## config.mk

```make
export PLATFORM = ihp-sg13g2
export DESIGN_NAME = p1v_reset_seq
export DESIGN_NICKNAME = d
export VERILOG_FILES = /design/src/rtl/p1v_reset_seq.sv
export SDC_FILE = /design/constraint.sdc
export NUM_CORES = 1
export LEC_CHECK = 0
export ABC_AREA = 1
export BUFFER_PORTS_ARGS = -buffer_cell sg13g2_buf_1
export CAP_MARGIN = 10
export CORE_MARGIN = 18
export CORE_UTILIZATION = 47
export CTS_CLUSTER_DIAMETER = 200
export CTS_CLUSTER_SIZE = 6
export DETAILED_ROUTE_END_ITERATION = 12
export GPL_ROUTABILITY_DRIVEN = 0
export GPL_TIMING_DRIVEN = 1
export PLACE_DENSITY_LB_ADDON = 0.12
export SLEW_MARGIN = 20
export SYNTH_ARGS = -nofsm -noshare
export SYNTH_HDL_FRONTEND = slang
export SYNTH_SLANG_ARGS = --single-unit
export TNS_END_PERCENT = 1
```

## constraint.sdc

```tcl
create_clock -name clock_160 -period 1.9 [get_ports clock_160]
set_input_delay 0.19 -clock clock_160 [delete_from_list [all_inputs] [get_ports clock_160]]
set_output_delay 0.19 -clock clock_160 [all_outputs]
set_load 0.02 [all_outputs]
```

## src/rtl/p1v_reset_seq.sv

```systemverilog
// p1v_reset_seq: reset sequencer for the p1v core.
// Waits for MMCM lock, debounces the reset button and holds reset after release.
module p1v_reset_seq #(
    parameter int HOLD_CYCLES = 8000000,
    parameter int DEB_CYCLES  = 160000,
    parameter int SYNC_STAGES = 2
) (
    input  logic       clock_160,
    input  logic       reset,
    input  logic       locked,
    input  logic       rts,
    input  logic       btn_n,
    output logic       resn,
    output logic [1:0] state,
    output logic [2:0] cause
);

    localparam int HW = (HOLD_CYCLES > 1) ? $clog2(HOLD_CYCLES) : 1;
    localparam int DW = (DEB_CYCLES > 1) ? $clog2(DEB_CYCLES) : 1;

    localparam logic [HW-1:0] HOLD_LOAD = HW'(HOLD_CYCLES - 1);
    localparam logic [HW-1:0] HOLD_ONE  = HW'(1);
    localparam logic [DW-1:0] DEB_LAST  = DW'(DEB_CYCLES - 1);
    localparam logic [DW-1:0] DEB_ONE   = DW'(1);

    typedef enum logic [1:0] {
        LOCKWAIT = 2'b00,
        ASSERT   = 2'b01,
        HOLD     = 2'b10,
        RUN      = 2'b11
    } state_t;

    // bit order in each stage: {btn_n, rts, locked}
    logic [2:0]    r_sync [SYNC_STAGES];
    logic          r_btn_db;
    logic [DW-1:0] r_deb_cnt;
    state_t        r_state;
    logic [HW-1:0] r_hold_cnt;
    logic          r_resn;
    logic [2:0]    r_cause;

    logic   w_locked_s;
    logic   w_rts_s;
    logic   w_btn_s;
    logic   w_req;
    logic   w_leave;
    state_t w_next;

    assign w_locked_s = r_sync[SYNC_STAGES-1][0];
    assign w_rts_s    = r_sync[SYNC_STAGES-1][1];
    assign w_btn_s    = r_sync[SYNC_STAGES-1][2];

    // Synchronize the three asynchronous inputs; reset clears them to "request".
    always_ff @(posedge clock_160) begin
        if (reset) begin
            for (int i = 0; i < SYNC_STAGES; i++) begin
                r_sync[i] <= '0;
            end
        end else begin
            r_sync[0] <= {btn_n, rts, locked};
            for (int i = 1; i < SYNC_STAGES; i++) begin
                r_sync[i] <= r_sync[i-1];
            end
        end
    end

    // Debounce: flip the button level only after DEB_CYCLES straight disagreements.
    always_ff @(posedge clock_160) begin
        if (reset) begin
            r_btn_db  <= 1'b0;
            r_deb_cnt <= '0;
        end else if (w_btn_s != r_btn_db) begin
            if (r_deb_cnt == DEB_LAST) begin
                r_btn_db  <= ~r_btn_db;
                r_deb_cnt <= '0;
            end else begin
                r_deb_cnt <= r_deb_cnt + DEB_ONE;
            end
        end else begin
            r_deb_cnt <= '0;
        end
    end

    assign w_req = ~w_rts_s | ~r_btn_db;

    // Next-state decode; lock loss outranks a reset request everywhere.
    always_comb begin
        w_next = r_state;
        unique case (r_state)
            LOCKWAIT: begin
                if (w_locked_s) w_next = ASSERT;
            end
            ASSERT: begin
                if (!w_locked_s) w_next = LOCKWAIT;
                else if (!w_req) w_next = HOLD;
            end
            HOLD: begin
                if (!w_locked_s)            w_next = LOCKWAIT;
                else if (w_req)             w_next = ASSERT;
                else if (r_hold_cnt == '0)  w_next = RUN;
            end
            RUN: begin
                if (!w_locked_s) w_next = LOCKWAIT;
                else if (w_req)  w_next = ASSERT;
            end
        endcase
    end

    assign w_leave = ((r_state == HOLD) || (r_state == RUN)) &&
                     ((w_next == ASSERT) || (w_next == LOCKWAIT));

    // State, hold counter, registered resn and sticky cause capture.
    always_ff @(posedge clock_160) begin
        if (reset) begin
            r_state    <= LOCKWAIT;
            r_hold_cnt <= '0;
            r_resn     <= 1'b0;
            r_cause    <= 3'b001;
        end else begin
            r_state <= w_next;
            r_resn  <= (w_next == RUN);
            if (r_state == ASSERT) begin
                r_hold_cnt <= HOLD_LOAD;
            end else if ((r_state == HOLD) && (w_next == HOLD)) begin
                r_hold_cnt <= r_hold_cnt - HOLD_ONE;
            end
            if (w_leave) begin
                r_cause <= {~r_btn_db, ~w_rts_s, ~w_locked_s};
            end
        end
    end

    assign resn  = r_resn;
    assign state = r_state;
    assign cause = r_cause;

endmodule

```

## ihp-sg13g2_excerpts/config.mk

```make
# Some lines of ihp-sg13g2/config.mk
# A value set with ?= is a default, which the design's own settings replace.
export DONT_USE_CELLS += \
sg13g2_lgcp_1 \
sg13g2_sighold \
sg13g2_slgcp_1 \
sg13g2_dfrbp_2
export MIN_ROUTING_LAYER    ?= Metal2
export MAX_ROUTING_LAYER    ?= Metal5
```

## ihp-sg13g2_excerpts/tech.lef

```lef
# Some lines of ihp-sg13g2/lef/sg13g2_tech.lef
LAYER Metal1
  TYPE ROUTING ;
  DIRECTION HORIZONTAL ;
  PITCH 0.42 ;
  WIDTH 0.16 ;
END Metal1
LAYER Metal2
  TYPE ROUTING ;
  DIRECTION VERTICAL ;
  PITCH 0.48 ;
  WIDTH 0.20 ;
END Metal2
LAYER Metal3
  TYPE ROUTING ;
  DIRECTION HORIZONTAL ;
  PITCH 0.42 ;
  WIDTH 0.20 ;
END Metal3
LAYER Metal4
  TYPE ROUTING ;
  DIRECTION VERTICAL ;
  PITCH 0.48 ;
  WIDTH 0.20 ;
END Metal4
LAYER Metal5
  TYPE ROUTING ;
  DIRECTION HORIZONTAL ;
  PITCH 0.42 ;
  WIDTH 0.20 ;
END Metal5
# Some lines of ihp-sg13g2/lef/sg13g2_stdcell.lef
SITE CoreSite
  CLASS CORE ;
  SIZE 0.48 BY 3.78 ;
END CoreSite
```

## ihp-sg13g2_excerpts/setRC.tcl

```tcl
# Some lines of ihp-sg13g2/setRC.tcl
# Resistance in kohm and capacitance in pF, per um of wire. Final timing uses extracted values instead.
set_layer_rc -layer Metal2 -resistance 2.53519E-03 -capacitance 1.69121E-04
set_layer_rc -layer Metal3 -resistance 1.54329E-03 -capacitance 1.82832E-04
set_layer_rc -layer Metal4 -resistance 6.31424E-04 -capacitance 1.66454E-04
set_layer_rc -layer Metal5 -resistance 6.84051E-04 -capacitance 8.57431E-05
set_wire_rc -signal -resistance 2.07259E-03 -capacitance 1.73072E-04
set_wire_rc -clock -resistance 2.48603E-03 -capacitance 1.44812E-04
```

## ihp-sg13g2_excerpts/cells.lib

```liberty
/* Parts of the Liberty data used for synthesis and timing (excerpt, values as in the source). It
   holds, for a selection of cell families, the type with the most instances after synthesis. It
   also covers part of the worst setup path after layout. Some of that path's arcs have their delay
   table, with only the index points near the path's slews and loads. Further tables are examples,
   with their first few index points only. Everything else is left out. */
/* ihp-sg13g2/lib/sg13g2_stdcell_typ_1p20V_25C.lib */
library (sg13g2_stdcell_typ_1p20V_25C) {
  delay_model : table_lookup;
  capacitive_load_unit (1,pf);
  leakage_power_unit : "1pW";
  time_unit : "1ns";
  voltage_unit : "1V";
  input_threshold_pct_fall : 50;
  input_threshold_pct_rise : 50;
  nom_temperature : 25;
  nom_voltage : 1.2;
  output_threshold_pct_fall : 50;
  output_threshold_pct_rise : 50;
  slew_lower_threshold_pct_fall : 20;
  slew_lower_threshold_pct_rise : 20;
  slew_upper_threshold_pct_fall : 80;
  slew_upper_threshold_pct_rise : 80;
  operating_conditions (sg13g2_stdcell_typ_1p20V_25C) {
    process : 1;
    temperature : 25;
    voltage : 1.2;
  }
  lu_table_template (TIMING_DELAY_7x7ds1) {
    variable_1 : input_net_transition;
    variable_2 : total_output_net_capacitance;
  }
  power_lut_template (passive_POWER_7x1ds1) {
    variable_1 : input_transition_time;
  }
  cell (sg13g2_a21oi_1) {
    area : 9.072;
    cell_leakage_power : 114.477;
    pin (Y) {
      direction : "output";
      function : "!((A1*A2)+B1)";
    }
    pin (A1) {
      direction : "input";
      capacitance : 0.00301392;
      rise_capacitance : 0.00298592;
      fall_capacitance : 0.00304192;
    }
    pin (A2) {
      direction : "input";
      capacitance : 0.00304949;
      rise_capacitance : 0.00309582;
      fall_capacitance : 0.00300316;
    }
    pin (B1) {
      direction : "input";
      capacitance : 0.00287829;
      rise_capacitance : 0.0029488;
      fall_capacitance : 0.00280779;
    }
  }
  cell (sg13g2_dfrbpq_1) {
    area : 48.9888;
    cell_leakage_power : 510.516;
    pin (Q) {
      direction : "output";
      function : "IQ";
      timing () {
        related_pin : "CLK";
        timing_sense : non_unate;
        timing_type : rising_edge;
        cell_rise (TIMING_DELAY_7x7ds1) {
          index_1 ("0.0186, 0.0966, 0.174");
          index_2 ("0.001, 0.0234, 0.039");
          values ( \
            "0.156312, 0.221556, 0.264872", \
            "0.193883, 0.259702, 0.303134", \
            "0.219552, 0.28525, 0.328671" \
          );
        }
      }
    }
    pin (CLK) {
      direction : "input";
      capacitance : 0.00276968;
      rise_capacitance : 0.00296935;
      fall_capacitance : 0.00253673;
      internal_power () {
        rise_power (passive_POWER_7x1ds1) {
          index_1 ("0.0186, 0.0966");
          values ( \
            "0.0110468, 0.0106605" \
          );
        }
      }
    }
    pin (D) {
      direction : "input";
      capacitance : 0.00141962;
      rise_capacitance : 0.00140953;
      fall_capacitance : 0.00142972;
    }
    pin (RESET_B) {
      direction : "input";
      capacitance : 0.00508666;
      rise_capacitance : 0.00509659;
      fall_capacitance : 0.00507838;
    }
    ff (IQ,IQN) {
      clear : "RESET_B'";
      clocked_on : "CLK";
      next_state : "D";
    }
  }
  cell (sg13g2_inv_1) {
    area : 5.4432;
    cell_leakage_power : 63.0032;
    pin (Y) {
      direction : "output";
      function : "!(A)";
      timing () {
        related_pin : "A";
        timing_sense : negative_unate;
        timing_type : combinational;
        cell_rise (TIMING_DELAY_7x7ds1) {
          index_1 ("0.0186, 0.0966");
          index_2 ("0.0234, 0.039");
          values ( \
            "0.0848969, 0.128137", \
            "0.127379, 0.172342" \
          );
        }
      }
    }
    pin (A) {
      direction : "input";
      capacitance : 0.00286745;
      rise_capacitance : 0.0029192;
      fall_capacitance : 0.00281571;
    }
  }
  cell (sg13g2_nand4_1) {
    area : 10.8864;
    pin (Y) {
      direction : "output";
      function : "!(A*B*C*D)";
      timing () {
        related_pin : "A";
        timing_sense : negative_unate;
        timing_type : combinational;
        cell_fall (TIMING_DELAY_7x7ds1) {
          index_1 ("0.0186, 0.0966, 0.174, 0.3294");
          index_2 ("0.001, 0.0234");
          values ( \
            "0.0571422, 0.23621", \
            "0.0832838, 0.269501", \
            "0.101703, 0.302745", \
            "0.128065, 0.362824" \
          );
        }
      }
    }
    pin (A) {
      direction : "input";
      capacitance : 0.00287103;
      rise_capacitance : 0.00290247;
      fall_capacitance : 0.00283958;
    }
    pin (B) {
      direction : "input";
      capacitance : 0.00301034;
      rise_capacitance : 0.00310698;
      fall_capacitance : 0.00291369;
    }
    pin (C) {
      direction : "input";
      capacitance : 0.00302907;
      rise_capacitance : 0.00313842;
      fall_capacitance : 0.00291972;
    }
    pin (D) {
      direction : "input";
      capacitance : 0.00299934;
      rise_capacitance : 0.00312127;
      fall_capacitance : 0.00287742;
    }
  }
  cell (sg13g2_nor2b_1) {
    area : 9.072;
    pin (Y) {
      direction : "output";
      function : "!(A+!B_N)";
      timing () {
        related_pin : "A";
        timing_sense : negative_unate;
        timing_type : combinational;
        cell_fall (TIMING_DELAY_7x7ds1) {
          index_1 ("0.174, 0.3294");
          index_2 ("0.001, 0.0234");
          values ( \
            "0.0544813, 0.15415", \
            "0.0687593, 0.205549" \
          );
        }
      }
    }
    pin (A) {
      direction : "input";
      capacitance : 0.00292348;
      rise_capacitance : 0.00299738;
      fall_capacitance : 0.00284958;
    }
    pin (B_N) {
      direction : "input";
      capacitance : 0.00226593;
      rise_capacitance : 0.00229613;
      fall_capacitance : 0.00223574;
    }
  }
}
```

======== After elaboration in Yosys (flattened, before gate mapping) ========
Memories as Yosys holds them, arrays and structs flattened.
Cells that the tools add are included.
cells by class
  add/sub/neg operators ................... 2
  equality and inequality tests ........... 8
  muxes and demuxes ....................... 16
  bitwise logic cells ..................... 7
  reductions and logical operators ........ 11
operators with widths
  operator                                              number
  2-to-1 mux 23 bit                                     2
  logical NOT 23 bit                                    1
  subtractor 23 x 1 -> 23 bit (second input constant)   1
  adder 18 x 1 -> 18 bit (second input constant)        1
  equality test 18 bit (second input constant)          1
  2-to-1 mux 2 bit                                      8
  equality test 2 bit (second input constant)           4
  one-hot mux 2 bit (4 select lines)                    1
  2-to-1 mux 3 bit                                      2
  equality test 2 x 1 -> 1 bit (second input constant)  2
  logical NOT 2 bit                                     2
  inverter 1 bit                                        4
  2-to-1 mux 1 bit                                      3
  OR 1 bit                                              3
  OR reduction 3 bit                                    1
  logical AND 1 bit                                     2
  logical OR 1 bit                                      2
  AND reduction 2 bit                                   1
  nonzero test 2 bit                                    1
  OR reduction 2 bit                                    1
  != test 1 bit                                         1
word-level totals
  flip-flop bits (word level) ............. 48
  RAM bits ................................ 6
  input bits .............................. 5
  logic and storage cells ................. 52
  memories ................................ 1
memories
  memory  words  bits a word  rd ports  clocked after Yosys merged registers in  wr ports  line  source
  r_sync  2      3            2         0                                        2         34    logic [2:0] r_sync [SYNC_STAGES];

======== Logic depth before layout (Yosys ltp) ========
  depth in word-level cells ............... 9
  gate-level depth with buffers ........... 12
  depth with buffers taken out ............ 11

======== Least setup slack after synthesis ========
OpenSTA, ideal clock, no wires.
  kind .................................... register to register
  start point ............................. reg r_hold_cnt[0]
  end point ............................... reg r_hold_cnt[21]
  data arrival time ....................... 1,404 ps
  slack ................................... 370 ps
  stages on the path, launching flop included .. 13
  cell sequence ........................... dfrbpq_1 nor2_2 nand2b_2 nor4_2 nand3_1 nor3_2 nand3_1 nand3_1 buf_8 nand2_2 inv_4 nand2_1 a21oi_1
on the way
  word-level cells in the longest chain between the ends .. 8
RTL lines
  element                              line  source
  from (decl)                          38    logic [HW-1:0] r_hold_cnt;
  from (signal assigned)               125   r_hold_cnt <= r_hold_cnt - HOLD_ONE;
  logical NOT 23 bit                   100   else if (r_hold_cnt == '0) w_next = RUN;
  2-to-1 mux 2 bit                     100
  2-to-1 mux 2 bit                     99    else if (w_req) w_next = ASSERT;
  2-to-1 mux 2 bit                     98    if (!w_locked_s) w_next = LOCKWAIT;
  one-hot mux 2 bit (4 select lines)   89    unique case (r_state)
  equality test 2 bit                  124   end else if ((r_state == HOLD) && (w_next == HOLD)) begin
  logical AND 1 bit                    124
  nonzero test 2 bit (no source line)  --
Several ways; a longest one is shown, not always the timed one. The select of a mux whose other input is x is not followed.
A chain may end at the register's enable or synchronous reset.

======== Worst setup path in the final report ========
  start point ............................. reg r_deb_cnt[0]
  end point ............................... reg r_deb_cnt[8]
on the way
  word-level cells in the longest chain between the ends .. 2
RTL lines
  element                                                         line  source
  from (decl)                                                     36    logic [DW-1:0] r_deb_cnt;
  from (signal assigned)                                          77    r_deb_cnt <= r_deb_cnt + DEB_ONE;
  branches (longest 2 deep; another with adder 18 x 1 -> 18 bit)  --
Parallel ways; which one is timed is not known.

======== Use of the excerpt's cells after synthesis ========
instances and area
  library cell      number  area of all instances (µm²)
  dfrbpq_1          54      2,645.4
  inv_1             40      217.7
  a21oi_1           39      353.8
  nor2b_1           10      90.7
  nand4_1           3       32.7
  other types (23)  161     1,422.5
  all cells         307     4,762.8

======== Worst setup path after layout, arc by arc ========
With extracted wires. A load is pins plus wire; the timer also models wire resistance, so a delay can differ from the table's value at that load.
launch
  kind .................................... register to register
  clock arrival at the launching flip-flop .. 0.2262 ns
arc by arc
  library cell  timing arc  edge in and out  input wire delay (ns)  input transition (ns)  fanout  output load (pF)  cell delay (ns)  output arrival (ns)
  dfrbpq_1      CLK to Q    rise to rise     0.0000                 0.0467                 3       0.0120            0.2018           0.4280
  nand2_1       A to Y      rise to fall     0.0001                 0.0575                 3       0.0113            0.0888           0.5169
  nor3_1        C to Y      fall to rise     0.0001                 0.0787                 2       0.0081            0.1389           0.6559
  nand4_1       A to Y      rise to fall     0.0001                 0.1404                 4       0.0174            0.2364           0.8923
  nor2_1        B to Y      fall to rise     0.0003                 0.2275                 2       0.0092            0.1422           1.0347
  inv_1         A to Y      rise to fall     0.0001                 0.1216                 3       0.0100            0.0775           1.1123
  nor3_1        C to Y      fall to rise     0.0001                 0.0551                 3       0.0150            0.1936           1.3060
  nor2b_1       A to Y      rise to fall     0.0001                 0.2189                 2       0.0111            0.1084           1.4144
  inv_1         A to Y      fall to rise     0.0001                 0.0779                 7       0.0326            0.1434           1.5579
  buf_2         A to X      rise to rise     0.0000                 0.1405                 7       0.0346            0.1597           1.7176
  nor3_1        C to Y      rise to fall     0.0002                 0.0817                 1       0.0030            0.0489           1.7667
end of the path
  data arrival time ....................... 1.7668 ns
  required time ........................... 2.0093 ns
  slack ................................... 0.2425 ns

==> metrics.log <==
[metrics] result of the run: finished, final reports clean
[metrics] count of maximum capacitance violations: 0
[metrics] Leak: 289 nW
[metrics] pwr/cell area: just under 400 nW/um^2
[metrics] Ys Warns: 1
[metrics] internal power: between 0.0015 and 0.002 W
[metrics] Pre-antenna DRT Iters: 4
[metrics] Tapcell Cnt: 0
[metrics] kind of critical path: flip-flop to flip-flop
[metrics] most frequent cell on the critical path: sg13g2_nor3_1
[metrics] total net switching power: 0.000316 W
[metrics] DR WL/cell: 16.5 um
[metrics] worst rel slew slack: approximately 87%
[metrics] global route overflow: 0
[metrics] pins over their fanout limit: 0
[metrics] Residual DRC: 0
[metrics] Tightest Hold Check Type: primary input to flip-flop
[metrics] fraction of final layout cells sized beyond drive strength 1: 5.14%
[metrics] worst endpoint required time: between 2 and 2.5 ns
[metrics] average vias per placed instance: between 5 and 6
[metrics] Fin Hold WS: approximately 0.1 ns
[metrics] Worst Max-Slew Pin Slew: 0.329 ns
[metrics] CTS Sinks: 54
[metrics] initial DRC count: 86
[metrics] setup repair after global routing missed its margin: false
[metrics] most repeated cell in the gate-level netlist after synthesis: sg13g2_dfrbpq_1
[metrics] cell taking the most area after synthesis: sg13g2_dfrbpq_1
[metrics] top achievable clock speed: ~600 MHz
[metrics] Area contributors post-synth: sg13g2_dfrbpq_1 56%, sg13g2_a21oi_1 7.4%, sg13g2_nand2_1 5.6%
[metrics] Die ar.: approximately 19,000 sq um
[metrics] Reg clk slew, reported paths: roughly 0.050 ns
[metrics] Clock Power Share: approximately 20%
[metrics] initial core utilization: 48.3%
[metrics] buffers added on ports: 10
[metrics] Period Utilization, post-route: just under 90%
[metrics] pin count of the biggest net entering global routing: 9
[metrics] H-tree levels: 3
[metrics] Commonest cells post-synth: 54 x sg13g2_dfrbpq_1, 40 x sg13g2_inv_1, 39 x sg13g2_a21oi_1
[metrics] number of distinct library cells after synthesis: 28
[metrics] number of gates resized after CTS: 0
[metrics] Hold Vio Cnt, Final: 0
[metrics] maximum number of buffers from clock root to sink: 2
[metrics] final count of pins violating max slew: 0
[metrics] Tmin final: 1.66 ns
[metrics] multi-input combinational cell area: roughly 1800 sq um
[metrics] wire length of the first global-routing pass: about 11,000 um
[metrics] CTS tree: done
[metrics] estimated wirelength of the detail-placed design: 4780 um
[metrics] hold bufs inserted after CTS: 0
[metrics] Top FF cell, synth: sg13g2_dfrbpq_1
[metrics] slowest cell on the critical path: sg13g2_nand4_1
[metrics] Skew-Pair Late Insertion Delay: ~0.23 ns
[metrics] all-layer global routing usage: about 5.3%
[metrics] combined area of all synthesized cells: around 4800 sq um
[metrics] post-synthesis cell count: between 300 and 400
[metrics] total negative setup slack: 0 ns
[metrics] WP data arrival: between 1.5 and 2 ns
[metrics] Top Ports: 11
[metrics] number of flip-flops and latches in the synthesized netlist: 54
[metrics] sequential cell area: approximately 2600 sq um
[metrics] post-route ant nets: 0
[metrics] cells traversed along the worst timing path: nand2_1, nor3_1, nand4_1, nor2_1, inv_1, nor3_1, nor2b_1, inv_1, buf_2, nor3_1
[metrics] Metal2 Routed Length: 3510 um
[metrics] switching portion of total power: between 10% and 20%
[metrics] clock tree root buffer cell: sg13g2_buf_4
[metrics] Total Routed Length: ~6400 um
[metrics] sequential cell area fraction in the yosys report: between 50% and 60%
[metrics] NumNets Final: roughly 390
[metrics] postcts setup bufs: 0
[metrics] Die Span Y: around 140 um
[metrics] Metal3 wirelength from detailed routing: ~2900 um
[metrics] number of global-route vias before repair: ~2,100
[metrics] core area: between 9000 and 10,000 sq um
[metrics] synthesis-to-layout area growth: 13.5%
[metrics] VDD IR max: 2.71 mV
[metrics] maximum fanout encountered on the critical timing path: 7
[metrics] Routed Metal4 length: 42 um
[metrics] fraction of synthesized cell area taken by the top area cell type: 55.5%
[metrics] part of the power in registers: approximately three quarters
[metrics] Std-Cell Rows: 26
[metrics] fraction of power consumed by combinational cells: between 5 and 6%
[metrics] initial antenna violation count: 0
[metrics] final-report setup violation count: 0
[metrics] horizontal die dimension: 137 um
[metrics] post-synthesis average cell area: around 16 sq um
[metrics] skew final: just over 0.005 ns
[metrics] Filler cells: 584
[metrics] number of inserted diodes: 0
[metrics] Slowest Stage Delay on Critical Path: roughly 0.24 ns
[metrics] clock buffers created by TritonCTS: 9
[metrics] Setup crit start kind: flip-flop
[metrics] kind of end point of the critical path: flip-flop
[metrics] vias post-DR: between 2,000 and 2,500
## final timing paths
check | slack (ns) | cells after the start | start | endpoint
worst max-delay path | 0.24 | 10 | r_deb_cnt[0] | r_deb_cnt[8]
worst max register to register | 0.24 | 10 | r_deb_cnt[0] | r_deb_cnt[8]
worst min register to register | 0.26 | 1 | r_sync[0][2] | r_sync[0][5]
worst min-delay path | 0.10 | 2 | locked | r_sync[0][0]
## logic make-up after synthesis
logic type,synth area share (%)
other,0.152
xor gates and xnor gates,1.52
and+or+nand+nor,24.2
DFF,55.5
buffers and inverters,6.55
AOI/OAI and AO/OA,12.1
## cells in the final DEF, fill, tap and decap left out, types with 2 or more instances in the layout
cell type	n
sg13g2_xnor2_1	5
sg13g2_nor3_2	2
sg13g2_nor4_1	2
sg13g2_buf_4	10
sg13g2_dfrbpq_1	54
sg13g2_nand4_1	3
sg13g2_nand2_1	37
sg13g2_a21oi_1	39
sg13g2_o21ai_1	23
sg13g2_buf_2	3
sg13g2_nor2_1	31
sg13g2_nor3_1	22
sg13g2_inv_1	42
sg13g2_nand2b_1	12
sg13g2_nand3_1	9
sg13g2_tiehi	54
sg13g2_nor2b_1	10
sg13g2_buf_1	22
## critical path: cells and delay by family, from the launching register on
kind          cells  cell delay (ns)
buf+inv           3             0.38
flops             1             0.20
simple gates      7             0.96
## per-stage QoR
| step | cell area [sq um] | std cells | utilization (%) | setup slack [ns] | total power [W] |
|---|---|---|---|---|---|
| 2_1_floorplan | 5150 | 360 | - | 0.370 | 0.00167 |
| 3_3_place_gp | 5250 | 376 | 53.2 | 0.209 | 0.00170 |
| 3_5_place_dp | 5250 | 376 | 53.2 | 0.206 | 0.00170 |
| 4_1_cts | 5390 | 387 | 54.7 | 0.173 | 0.00211 |
| 5_1_grt | 5410 | 389 | 54.8 | 0.00345 | 0.00217 |
| 6_report | 5410 | 389 | 54.8 | 0.243 | 0.00209 |
## power by group through the flow
stage                      logic, W  clock network (W)  registers (W)
after floorplan           0.0000948                  0        0.00158
after global placement     0.000118                  0        0.00158
after detailed placement   0.000119                  0        0.00158
after CTS                  0.000120           0.000436        0.00155
after global routing       0.000138           0.000475        0.00155
final                      0.000122           0.000409        0.00156
## per-layer routing
| layer | share of wire (%) | global-route usage (%) | vias up |
|---|---|---|---|
| Metal1 | - | - | 1153 |
| Metal4 | 0.65 | 0 | 0 |
| Metal2 | 55 | 12.9 | 853 |
| Metal3 | 45 | 8.82 | 14 |
| Metal5 | 0 | 0 | - |
## final cells by class
cell class / instances / share of cell area (%)
sequential: 54 / 48.9
multi-input combinational: 203 / 33.3
tie: 54 / 7.25
inverter: 41 / 4.23
timing repair buffer: 26 / 3.72
clock buffer: 9 / 2.42
clock inverter: 2 / 0.201
## sequential cells by signal (all words and copies together) (netlist names)
signal      count
cause           3
r_btn_db        1
r_deb_cnt      18
r_hold_cnt     23
r_sync          6
resn            1
state           2
Note: power is estimated with default switching activity, not from simulation.
